===== config.mk =====
export PLATFORM = ihp-sg13g2
export DESIGN_NAME = mmr_trigger_collector
export DESIGN_NICKNAME = d
export VERILOG_FILES = /design/src/rtl/mmr_trigger_collector.sv
export SDC_FILE = /design/constraint.sdc
export NUM_CORES = 1
export LEC_CHECK = 0
export ABC_CLOCK_PERIOD_IN_PS = 1200
export BUFFER_PORTS_ARGS = -buffer_cell sg13g2_buf_2
export CAP_MARGIN = 0
export CORE_ASPECT_RATIO = 1.75
export CORE_UTILIZATION = 41
export CTS_CLUSTER_DIAMETER = 30
export DETAILED_ROUTE_END_ITERATION = 16
export GPL_TIMING_DRIVEN = 0
export PLACE_DENSITY = 0.74
export SYNTH_ARGS = -nofsm -noshare
export SYNTH_HDL_FRONTEND = slang
export SYNTH_SLANG_ARGS = --single-unit

===== constraint.sdc =====
create_clock -name clock -period 1.2 [get_ports clock]
set_input_delay 0.24 -clock clock [delete_from_list [all_inputs] [get_ports clock]]
set_output_delay 0.24 -clock clock [all_outputs]
set_load 0.02 [all_outputs]

===== src/rtl/mmr_trigger_collector.sv =====
// mmr_trigger_collector: sticky trigger status flags with W1C clear, saturating lost-event counters and a masked level irq
module mmr_trigger_collector #(
  parameter int N = 4,
  parameter int WIDTH = 32,
  parameter int CNT_WIDTH = 8
) (
  input  logic                          clock,
  input  logic                          resetn,
  input  logic [N-1:0][WIDTH-1:0]       trigger_pulses,
  output logic [N-1:0][WIDTH-1:0]       tsr,
  input  logic [N-1:0][WIDTH-1:0]       tsr_invpulses,
  input  logic [N-1:0][WIDTH-1:0]       irq_mask,
  output logic                          irq,
  output logic [N-1:0][CNT_WIDTH-1:0]   lost_count,
  input  logic [N-1:0]                  lost_clear
);
  logic [N-1:0][WIDTH-1:0]     tsr_n;
  logic [N-1:0][CNT_WIDTH-1:0] cnt_n;
  logic [N-1:0]                lost;
  logic                        irq_n;
  always_comb begin
    tsr_n = '0;
    cnt_n = '0;
    lost  = '0;
    for (int i = 0; i < N; i++) begin
      tsr_n[i] = trigger_pulses[i] | (tsr[i] & ~tsr_invpulses[i]);
      lost[i]  = |(trigger_pulses[i] & tsr[i] & ~tsr_invpulses[i]);
      cnt_n[i] = lost_clear[i] ? CNT_WIDTH'(lost[i]) :
                 (lost[i] && lost_count[i] != '1) ? lost_count[i] + CNT_WIDTH'(1) : lost_count[i];
    end
    irq_n = |(tsr_n & irq_mask);
  end
  always_ff @(posedge clock or negedge resetn)
    if (!resetn) begin
      tsr        <= '0;
      lost_count <= '0;
      irq        <= 1'b0;
    end else begin
      tsr        <= tsr_n;
      lost_count <= cnt_n;
      irq        <= irq_n;
    end
endmodule


# --- Yosys cells after proc, flatten, opt, wreduce, memory -nomap -nowiden ---
# Cells that the tools add are included.
totals:
  register_bits: 161
  input_bits: 390
  output_inout_bits: 161
op_classes:
  addsub: 4
  eq_ne: 4
  mux: 8
  bitwise_logic: 21
  n_reduce_logical: 13
ops:
  columns: ["cell", "n"]
  rows:
  - ["32-bit bitwise AND", 12]
  - ["128-bit bitwise AND", 1]
  - ["32-bit NOT", 4]
  - ["32-bit OR", 4]
  - ["128-bit OR reduction", 1]
  - ["32-bit OR reduction", 4]
  - ["8-bit 2-to-1 mux", 8]
  - ["8-bit by 1-bit adder with 8-bit output, second input constant", 4]
  - ["8-bit != test, second input constant", 4]
  - ["2-bit nonzero test", 4]
  - ["1-bit logical AND", 4]

# --- Longest topological paths before layout ---
# Gate-level depths: netlist of run 1.
depth:
  word_depth: 6
  depth_mapped: 8

# --- Least setup slack after synthesis of run 1 ---
# No wires, ideal clock.
synth_timing:
  path_type: "flip-flop to flip-flop"
  from: "reg lost_count[9] (netlist bit)"
  to: "reg lost_count[11] (netlist bit)"
  setup_ps: 122
  t_arrival_ps: 1099
  required_time_ps: 1078
  setup_slack_ps: -20
  path_stages_with_launch: 8
  path_buffers: 1
  period_less_slack_ps: 1220
  cell_sequence: "dfrbpq_1 > and4_1 > buf_8 > nand3_1 > o21ai_1 > a21oi_2 > nand3_1 > mux2_1"
synth_between:
  elab_chain_cells: 3
  elab_cells_between_ends: 6
synth_lines:
  columns: ["item", "line_no", "rtl"]
  rows:
  - ["start, declared", "14", "output logic [N-1:0][CNT_WIDTH-1:0] lost_count,"]
  - ["start signal, assigned", "40", "lost_count <= cnt_n;"]
  - ["8-bit by 1-bit adder with 8-bit output / 8-bit != test (equally long branches)", "29", "(lost[i] && lost_count[i] != '1) ? lost_count[i] + CNT_WIDTH'(1) : lost_count[i];"]
  - ["8-bit 2-to-1 mux / 1-bit logical AND (equally long branches)", "29", null]
  - ["8-bit 2-to-1 mux / 2-bit nonzero test (equally long branches)", null, null]
# Parallel ways exist; a longest one is shown, timed or not. The select of a mux whose other input is x is not followed.
# A chain may end at the register's enable or synchronous reset.

# --- Worst setup path after layout of run 1 ---
layout_timing:
  from: "reg tsr[3] (netlist bit)"
  to: "reg lost_count[2] (netlist bit)"
layout_between:
  elab_chain_cells: 5
layout_lines:
  columns: ["item", "line_no", "rtl"]
  rows:
  - ["start, declared", "10", "output logic [N-1:0][WIDTH-1:0] tsr,"]
  - ["start signal, assigned", "39", "tsr <= tsr_n;"]
  - ["32-bit bitwise AND (2 in a row)", "27", "lost[i] = |(trigger_pulses[i] & tsr[i] & ~tsr_invpulses[i]);"]
  - ["32-bit OR reduction", "27", null]
  - ["1-bit logical AND", "29", null]
  - ["2-bit nonzero test (no line)", null, null]
# No other way between the ends.

==> results.txt, run 1 <==
run status = finished, violations left
failing checks = max-fanout violations, negative setup slack
cts-stage hold buffer count = 0
clk_skew = 0.00827 ns
PnR worst setup slack = -0.233 ns
largest net degree at the start of global routing = 17
mapped cell area = 14,900 um^2
Clock Pin Slew Worst Setup and Hold Paths = 0.03 ns
hold path cells = 2
VDD IR max = 11,100 uV
TritonCTS buffer count = 49
Inst Count DP = 1,441
worst rel slew slack = 84.8%
Worst setup EP type = register
R2R depth = 7
n_taps = 0
Min-Delay Endpoint = tsr[103]
P&R area growth vs syn = 47.7%
first-pass GRT wire length = 78.2 mm
Area contributors post-synth = dfrbpq_1 (53%), nand3b_1 (8.2%), nor2b_1 (6.2%)
library cells used by synthesis = 27
Max FO, Critical Path = 7
Max Cap Violations = 0
Die Area = 51,600 um^2
H-Tree Depth = 5
Tmin final = 1.43 ns
Final setup viols = 29
Leak = 1040 nW
via count = 9,357
FF-to-FF setup slack = -0.23 ns
DP Wirelength = 49.3 mm
FP Rows = 66
Pwr Density = 697 nW/um^2
1st-iter DRT viols = 595
max frequency = 0.698 GHz
Worst EP arrival = 1.69 ns
GR Util All Layers = 14.4%
TritonCTS clock tree = built
NumNets Final = 1,901
Post-DRT Antenna Nets = 0
area leader, netlist = dfrbpq_1
grt Metal2 use = 36.0%
Ant. Diodes = 0
# port buffers = 550
Metal4 GRT Util = 0.334%
commonest non-fill, non-tap cell in the layout = buf_2
clk sinks = 161
Crit Path Category = register to register
Top FF cell, synth = dfrbpq_1
Via density = 6.20
most frequent cells in the layout = buf_2 (561), dfrbpq_1 (148), nor2b_1 (99)
Post-Syn Instances = 854
final instance area = 22,100 um^2
io pins = 551
syn avg cell area = 17.5 um^2
Routed WL per cell = 37.9 um
final non-filler cell total = 1,510
Most Crowded Layer GR = Metal2
crit share post-route = 119%
RePlAce Congestion = 0.650
width of the die = 179 um
Initial Utilization = 41.6%
grt ovf = 0
RSZ-0062 raised after global routing = true
max-fanout violation count = 1
Min-Delay Startpoint = trigger_pulses[103]
worst slew pin tran = 0.381 ns
final hold violation count = 0
initial antenna violation count = 1
clock buffer depth = 3
Critical R2R Capture = lost_count[2]
Detailed Route WL = 57.2 mm
Metal3 usage = 22.4%
DRC viols = 0
critical path startpoint category = register
sequential-to-total area share from yosys stat = 52.8%
Cell Area, Placed = 20,200 um^2
syn nets = 1,244
WP data required = 1.46 ns
#FFs+latches synth = 161
FF-to-FF Start = tsr[3]
Die Ht = 288 um
Clock Latency Late Sink = 0.37 ns
fraction of layout cells with a size suffix above 1 = 43.6%
Ys Warns = 1
core region area = 35,900 um^2
First-pass DRT Iterations = 5
Slew Limit Fails = 0
post-synth top area share = 52.8%
clk root buf = buf_8
vias in the first global route = 9,549
hold crit path type = primary input to register
==> per-stage QoR <==
stage | hold slack (ns) | util, % | setup slack, ns | setup TNS [ns] | power [mW]
after floorplan | 0.337 | - | 0.000384 | 0 | 8.36
after CTS | 0.0123 | 61.2 | -0.322 | -3.60 | 15.4
after global routing | 0.00585 | 61.4 | -0.410 | -5.70 | 15.8
after detailed placement | 0.323 | 56.2 | -0.529 | -25.64 | 9.50
after global placement | 0.315 | 55.5 | -1.38 | -219.37 | 9.47
final | 0.0543 | 61.4 | -0.233 | -3.14 | 15.4
==> flip-flops by register name (all words and copies together), names as in the netlist <==
signal      count
irq             1
lost_count     32
tsr           128
==> repair_timing <==
action,in CTS,in global routing
gates resized for setup,31,13
endpoints found under the setup margin,40,33
pin swaps,38,18
setup buffers,18,3
==> kinds of logic after synthesis <==
group | after synthesis | share of synthesized area [%]
simple gates | 525 | 35.7
flops | 161 | 52.8
compound gates | 134 | 8.89
buf+inv | 20 | 1.01
mux | 11 | 1.34
xor+xnor | 3 | 0.292
==> synthesized netlist by cell type (4+ instances only) <==
master and number:
a21oi_1 10, a221oi_1 5, a22oi_1 39, and3_1 4
and4_1 15, buf_1 5, buf_2 4, dfrbpq_1 161
inv_1 10, mux2_1 11, nand2_1 25, nand2b_1 85
nand3_1 19, nand3b_1 96, nand4_1 52, nor2_1 15
nor2b_1 102, nor3_1 7, nor4_1 4, nor4_2 6
o21ai_1 77, or2_1 90
==> worst max-delay path, cell delays in order, from the launching register on <==
cell and delay, ns:
dfrbpq_1 0.17, nor2b_2 0.11, a22oi_1 0.19, nand4_1 0.23, or4_1 0.27, buf_8 0.12
nand4_1 0.06, mux2_1 0.16
==> cell type report <==
class	count	area (um^2)
inverter	10	54.4
clock buffer	49	1500
timing repair buffer	607	5500
buffer	9	87.1
clock inverter	1	5.44
sequential	161	7910
multi-input combinational	673	7000
fill	1888	13900
==> per-layer routing <==
layer / routed length (um) / vias up
Metal1: - / 4532
Metal2: 29700 / 4510
Metal3: 25400 / 313
Metal4: 2080 / 2
Metal5: 1 / -
==> worst max-delay path by stage <==
stage | start | slack (ns) | to
2_1_floorplan | lost_count[11] | 0.0004 | lost_count[11]
3_3_place_gp | resetn | -1.38 | tsr[86]
3_5_place_dp | tsr_invpulses[20] | -0.53 | irq
4_1_cts | tsr[20] | -0.32 | irq
5_1_grt | tsr[20] | -0.41 | irq
6_report | tsr[3] | -0.23 | lost_count[2]
==> power by group <==
part           switching (mW)  internal (mW)
sequential              0.165           7.38
clock                    1.92           3.96
combinational            1.01          0.943
Power figures use the tool's default switching activity.
==> run 2: changes to the inputs <==
==> config.mk (replaced) <==
export PLATFORM = ihp-sg13g2
export DESIGN_NAME = mmr_trigger_collector
export DESIGN_NICKNAME = d
export VERILOG_FILES = /design/src/rtl/mmr_trigger_collector.sv
export SDC_FILE = /design/constraint.sdc
export NUM_CORES = 1
export LEC_CHECK = 0
export ABC_CLOCK_PERIOD_IN_PS = 1640
export BUFFER_PORTS_ARGS = -buffer_cell sg13g2_buf_2
export CAP_MARGIN = 0
export CORE_ASPECT_RATIO = 1.75
export CORE_UTILIZATION = 46
export CTS_CLUSTER_DIAMETER = 30
export DETAILED_ROUTE_END_ITERATION = 16
export GPL_TIMING_DRIVEN = 0
export PLACE_DENSITY = 0.79
export SKIP_LAST_GASP = 1
export SYNTH_ARGS = -nofsm -noshare
export SYNTH_HDL_FRONTEND = slang
export SYNTH_SLANG_ARGS = --single-unit
==> constraint.sdc (replaced) <==
create_clock -name clock -period 1.64 [get_ports clock]
set_input_delay 0.328 -clock clock [delete_from_list [all_inputs] [get_ports clock]]
set_output_delay 0.328 -clock clock [all_outputs]
set_load 0.02 [all_outputs]
==> run 2 against run 1 <==
- power shrank 27%
- non-clock buffer count shrank 20
- die area shrank 9.2%
- clock power shrank 27%
- worst setup slack gained 0.36 ns
- sequential power shrank 27%
- the flow finishes with violations (max-fanout violations)
- cell count shrank 1.3%
- combinational power shrank 28%
==> results.txt, run 2 (synthesis gave the netlist of run 1 again) <==
clk root buf = buf_8
GR Util All Layers = 15.2% (+0.85 points)
VDD IR max = 8970 uV (-19%)
core region area = 31,800 um^2 (-11%)
H-Tree Depth = 5 (unchanged)
NumNets Final = 1,881 (-1.1%)
crit share post-route = 92.2% (-27 points)
worst rel slew slack = 84.9% (+0.12 points)
first-pass GRT wire length = 74.5 mm (-4.6%)
commonest non-fill, non-tap cell in the layout = buf_2
Die Area = 46,800 um^2 (-9.2%)
PnR worst setup slack = 0.127 ns (+0.360 ns)
fraction of layout cells with a size suffix above 1 = 41.3% (-2.3 points)
vias in the first global route = 9,245 (-3.2%)
R2R depth = 6 (-1)
Clock Pin Slew Worst Setup and Hold Paths = 0.03 ns (about the same)
Worst setup EP type = register
FF-to-FF setup slack = 0.13 ns (+0.36 ns)
DP Wirelength = 47.9 mm (-2.9%)
RePlAce Congestion = 0.625 (-3.8%)
Slew Limit Fails = 0 (unchanged)
Largest regs = tsr: 128 flops, lost_count: 32 flops, irq: 1 flops
max-fanout violation count = 1 (unchanged)
filler instances = 1,580 (-16%)
clock buffer depth = 3 (unchanged)
worst slew pin tran = 0.378 ns (-0.00305 ns)
clk sinks = 161 (unchanged)
DRC viols = 0 (unchanged)
width of the die = 171 um (-4.5%)
# port buffers = 550 (unchanged)
Clock Latency Late Sink = 0.38 ns (about the same)
TritonCTS clock tree = built
Leak = 794 nW (-23%)
max frequency = 0.661 GHz (-5.3%)
FF-to-FF Start = tsr[85]
WP data required = 1.88 ns (+0.42 ns)
cts-stage hold buffer count = 0 (unchanged)
final non-filler cell total = 1,490 (-1.3%)
CP dominant cell by count = nand4_1
failing checks = max-fanout violations
critical path startpoint category = register
Setup Buffers After CTS = 0 (-18)
most frequent cells in the layout = buf_2 (554), dfrbpq_1 (161), nor2b_1 (102)
Tmin final = 1.51 ns (+0.0802 ns)
Initial Utilization = 46.9% (+5.3 points)
P&R area growth vs syn = 45.3%
largest net degree at the start of global routing = 17 (unchanged)
Final setup viols = 0 (-100%)
Min-Delay Endpoint = tsr[97]
hold crit path type = primary input to register
RSZ-0062 raised after global routing = false
max FFs per register = 128 (unchanged)
Crit Path Category = register to register
grt ovf = 0 (unchanged)
io pins = 551 (unchanged)
Die Ht = 273 um (-4.9%)
Inst Count DP = 1,440 (-0.069%)
Routed WL per cell = 37.2 um (-1.8%)
Worst EP arrival = 1.75 ns (+0.06 ns)
First-pass DRT Iterations = 4 (-1)
final hold violation count = 0 (unchanged)
Max Cap Violations = 0 (unchanged)
via count = 9,221 (-1.5%)
clk_skew = 0.00832 ns (+0.0000514 ns)
Detailed Route WL = 55.5 mm (-3.1%)
CTS resizes = 0 (-100%)
n_taps = 0 (unchanged)
TritonCTS buffer count = 49 (unchanged)
delay of the slowest critical-path stage = 0.29 ns (+0.02 ns)
worst-path cell chain = nor2b_1 > o21ai_1 > nand4_1 > or4_1 > nor4_1 > nand4_1
Min-Delay Startpoint = trigger_pulses[97]
Via density = 6.19 (-0.13%)
pre-CTS WS = -0.0905 ns (+0.438 ns)
Power, Total = 11.2 mW (-27%)
Max FO, Critical Path = 3 (-4)
1st-iter DRT viols = 661 (+11%)
Ant. Diodes = 0 (unchanged)
Post-DRT Antenna Nets = 0 (unchanged)
Top reg by flops = tsr
FP Rows = 62 (-6.1%)
Slowest-stage cell, CP = o21ai_1
initial antenna violation count = 1 (unchanged)
Pwr Density = 516 nW/um^2 (-26%)
run status = finished, violations left
hold path cells = 2 (unchanged)
Critical R2R Capture = irq
==> run 2: changes by cell type in the layout (fill, tap and decap cells not counted), sizes merged <==
cell  delta
buf     -20
==> run 2: power by group <==
group / switching [mW] / internal (mW)
clock: 1.38 / 2.90
combinational: 0.728 / 0.678
sequential: 0.119 / 5.39
total: 2.23 / 8.97
==> run 2: worst max path at each step <==
stage                            startpoint             end  slack, ns
after floorplan               lost_count[9]  lost_count[11]       0.42
after global placement               resetn         tsr[85]       -1.0
after detailed placement  tsr_invpulses[85]             irq      -0.09
after CTS                           tsr[85]             irq       0.06
after global routing                tsr[85]             irq       0.03
final                               tsr[85]             irq       0.13
==> run 2: stage by stage <==
stage	TNS, ns	hold WS (ns)	area (um^2)	util [%]
global route	0	0.103	21700	68.2
floorplan	0	0.354	14900	-
detailed placement	-0.156	0.317	20200	63.4
global placement	-148.88	0.314	19900	62.6
finish	0	0.137	21700	68.2
CTS	0	0.112	21700	68.2
==> run 2: layer usage <==
layer | wire [um] | vias to the layer above | global-route usage, %
Metal2 | 28100 | 4449 | 38.0
Metal5 | 0 | - | 0
Metal4 | 2290 | 0 | 0.172
Metal1 | - | 4497 | -
Metal3 | 25100 | 275 | 24.0
==> run 2: worst max-delay path: cells and delay by family, from the launching register on <==
| kind | cells | cell delay [ns] |
|---|---|---|
| AND/OR/NAND/NOR | 5 | 0.90 |
| AO/OA/AOI/OAI | 1 | 0.29 |
| flip-flops | 1 | 0.19 |
==> run 2: final cells by class <==
class	instances	area (um^2)	share of cell area (%)
buffer	10	96.2	0.443
clock buffer	49	1500	6.93
clock inverter	1	5.44	0.0251
inverter	10	54.4	0.251
multi-input combinational	673	6900	31.8
sequential	161	7890	36.3
timing repair buffer	586	5250	24.2
==> run 3: changes to the inputs <==
--- a/config.mk
+++ b/config.mk
@@ -11,6 +11,7 @@
 export CORE_ASPECT_RATIO = 1.75
 export CORE_UTILIZATION = 46
 export CTS_CLUSTER_DIAMETER = 30
+export CTS_CLUSTER_SIZE = 5
 export DETAILED_ROUTE_END_ITERATION = 16
 export GPL_TIMING_DRIVEN = 0
 export PLACE_DENSITY = 0.79
==> constraint.sdc (replaced) <==
create_clock -name clock -period 1.64 [get_ports clock]
set_input_delay 0.082 -clock clock [delete_from_list [all_inputs] [get_ports clock]]
set_output_delay 0.082 -clock clock [all_outputs]
set_load 0.02 [all_outputs]
==> run 3 against run 2 <==
- the flow still finishes with violations (max-fanout violations)
- non-clock buffer count increased by 262
- critical path depth unchanged
- clock skew increased by 0.0051 ns
- final area increased by 20%
- largest power group unchanged
- highest routed layer is now Metal5
==> results.txt, run 3 (synthesis gave the netlist of run 1 again) <==
Max Cap Violations = 0 (unchanged)
Detailed Route WL = 71.4 mm (+29%)
critical path startpoint category = register
Pwr Density = 456 nW/um^2 (-12%)
grt ovf = 0 (unchanged)
Clock Pin Slew Worst Setup and Hold Paths = 0.03 ns (about the same)
clk root buf = buf_8
P&R area growth vs syn = 73.9%
First-pass DRT Iterations = 5 (+1)
Ant. Diodes = 0 (unchanged)
Inst Count DP = 1,440 (unchanged)
FP Rows = 62 (unchanged)
vias in the first global route = 11.4k (+23%)
io pins = 551 (unchanged)
max-fanout violation count = 1 (unchanged)
crit share post-route = 94.2% (+1.9 points)
clk sinks = 161 (unchanged)
final non-filler cell total = 1,752 (+18%)
RePlAce Congestion = 0.625 (unchanged)
Die Area = 46,800 um^2 (unchanged)
NumNets Final = 2,143 (+14%)
Die Ht = 273 um (unchanged)
max FFs per register = 128 (unchanged)
Post-DRT Antenna Nets = 0 (unchanged)
Largest regs = tsr: 128 flops, lost_count: 32 flops, irq: 1 flops
Final setup viols = 0 (unchanged)
H-Tree Depth = 5 (unchanged)
DP Wirelength = 47.9 mm (unchanged)
RSZ-0062 raised after global routing = false
Top reg by flops = tsr
clk_skew = 0.0134 ns (+0.00513 ns)
width of the die = 171 um (unchanged)
Initial Utilization = 46.9% (unchanged)
Power, Total = 11.8 mW (+5.8%)
Leak = 674 nW (-15%)
1st-iter DRT viols = 977 (+48%)
DRC viols = 0 (unchanged)
GR Util All Layers = 19.8% (+4.6 points)
Clock Latency Late Sink = 0.38 ns (about the same)
WL Metal2 = 33.2 mm (+18%)
VDD IR max = 5760 uV (-36%)
filler instances = 1,030 (-35%)
Slew Limit Fails = 0 (unchanged)
core region area = 31,800 um^2 (unchanged)
setup_tns = 0 ns (unchanged)
WP data required = 1.88 ns (about the same)
most frequent cells in the layout = buf_2 (555), dlygate4sd3_1 (261), dfrbpq_1 (161)
Routed WL per cell = 40.8 um (+9.5%)
initial antenna violation count = 0 (-1)
TritonCTS buffer count = 49 (unchanged)
first-pass GRT wire length = 97.9 mm (+31%)
post-layout util = 81.6% (+13 points)
routed wl Metal4 = 9.78 mm (+330%)
clock buffer depth = 3 (unchanged)
Cell Area, Placed = 20,200 um^2 (unchanged)
worst rel slew slack = 85.4% (+0.52 points)
Via density = 6.68 (+7.9%)
hold crit path type = primary input to register
final instance area = 26,000 um^2 (+20%)
# port buffers = 550 (unchanged)
largest net degree at the start of global routing = 17 (unchanged)
n_taps = 0 (unchanged)
Worst EP arrival = 1.78 ns (+0.03 ns)
fraction of layout cells with a size suffix above 1 = 35.3% (-6.1 points)
TritonCTS clock tree = built
max frequency = 0.648 GHz (-2.0%)
Tmin final = 1.54 ns (+0.0315 ns)
worst slew pin tran = 0.365 ns (-0.0130 ns)
Worst setup EP type = register
via count = 11.7k (+27%)
run status = finished, violations left
commonest non-fill, non-tap cell in the layout = buf_2
Crit Path Category = register to register
Max FO, Critical Path = 3 (unchanged)
Metal3 Wirelength = 28.4 mm (+13%)
failing checks = max-fanout violations
final hold violation count = 0 (unchanged)
## run 3: per-layer routing
metal	vias up	global-route usage (%)	share of wire, %
Metal2	5724	48.4	47
Metal3	948	27.1	40
Metal5	-	0	0.032
Metal1	5017	-	-
Metal4	6	6.35	14
## run 3: final timing paths
check                                   from        endpoint  slack, ns  cells after the start
hold reg to reg               lost_count[24]  lost_count[24]       0.35                      2
min in group asynchronous             resetn         tsr[94]       0.25                      3
setup / recovery                     tsr[85]             irq        0.1                      6
hold / removal             tsr_invpulses[43]         tsr[43]       0.01                      3
setup reg to reg                     tsr[85]             irq        0.1                      6
max in group asynchronous             resetn          tsr[1]       0.76                      5
## run 3: area by class of cell
| type | count | area, um^2 | area share (%) |
|---|---|---|---|
| clock inverter | 1 | 5.44 | 0.0209 |
| clock buffer | 49 | 1500 | 5.79 |
| multi-input combinational | 673 | 6900 | 26.6 |
| sequential | 161 | 7890 | 30.3 |
| buffer | 10 | 96.2 | 0.370 |
| timing repair buffer | 848 | 9540 | 36.7 |
| inverter | 10 | 54.4 | 0.209 |
## run 3: repair_timing
item	in CTS	in global routing
endpoints found under the setup margin	0	4
gates resized for setup	0	1
setup buffers	0	1
hold buffers	260	1
hold endpoints to repair	138	1
## run 3: through the flow
| stage | hold slack [ns] | setup slack (ns) |
|---|---|---|
| after floorplan | 0.179 | 0.420 |
| after global placement | 0.268 | -0.752 |
| after detailed placement | 0.271 | 0.0757 |
| after CTS | 0.000544 | 0.0575 |
| after global routing | 0.0148 | 0.00900 |
| final | 0.0147 | 0.0957 |
## run 3: report_power, final
group	switching [mW]	internal [mW]
clock network	1.46	2.90
registers	0.145	5.39
logic	0.888	1.06
## run 3: critical path: stages (launching register included)
cell and delay [ns]:
dfrbpq_1 0.19, nor2b_1 0.09, o21ai_1 0.29, nand4_1 0.23
or4_1 0.25, nor4_1 0.22, nand4_1 0.14
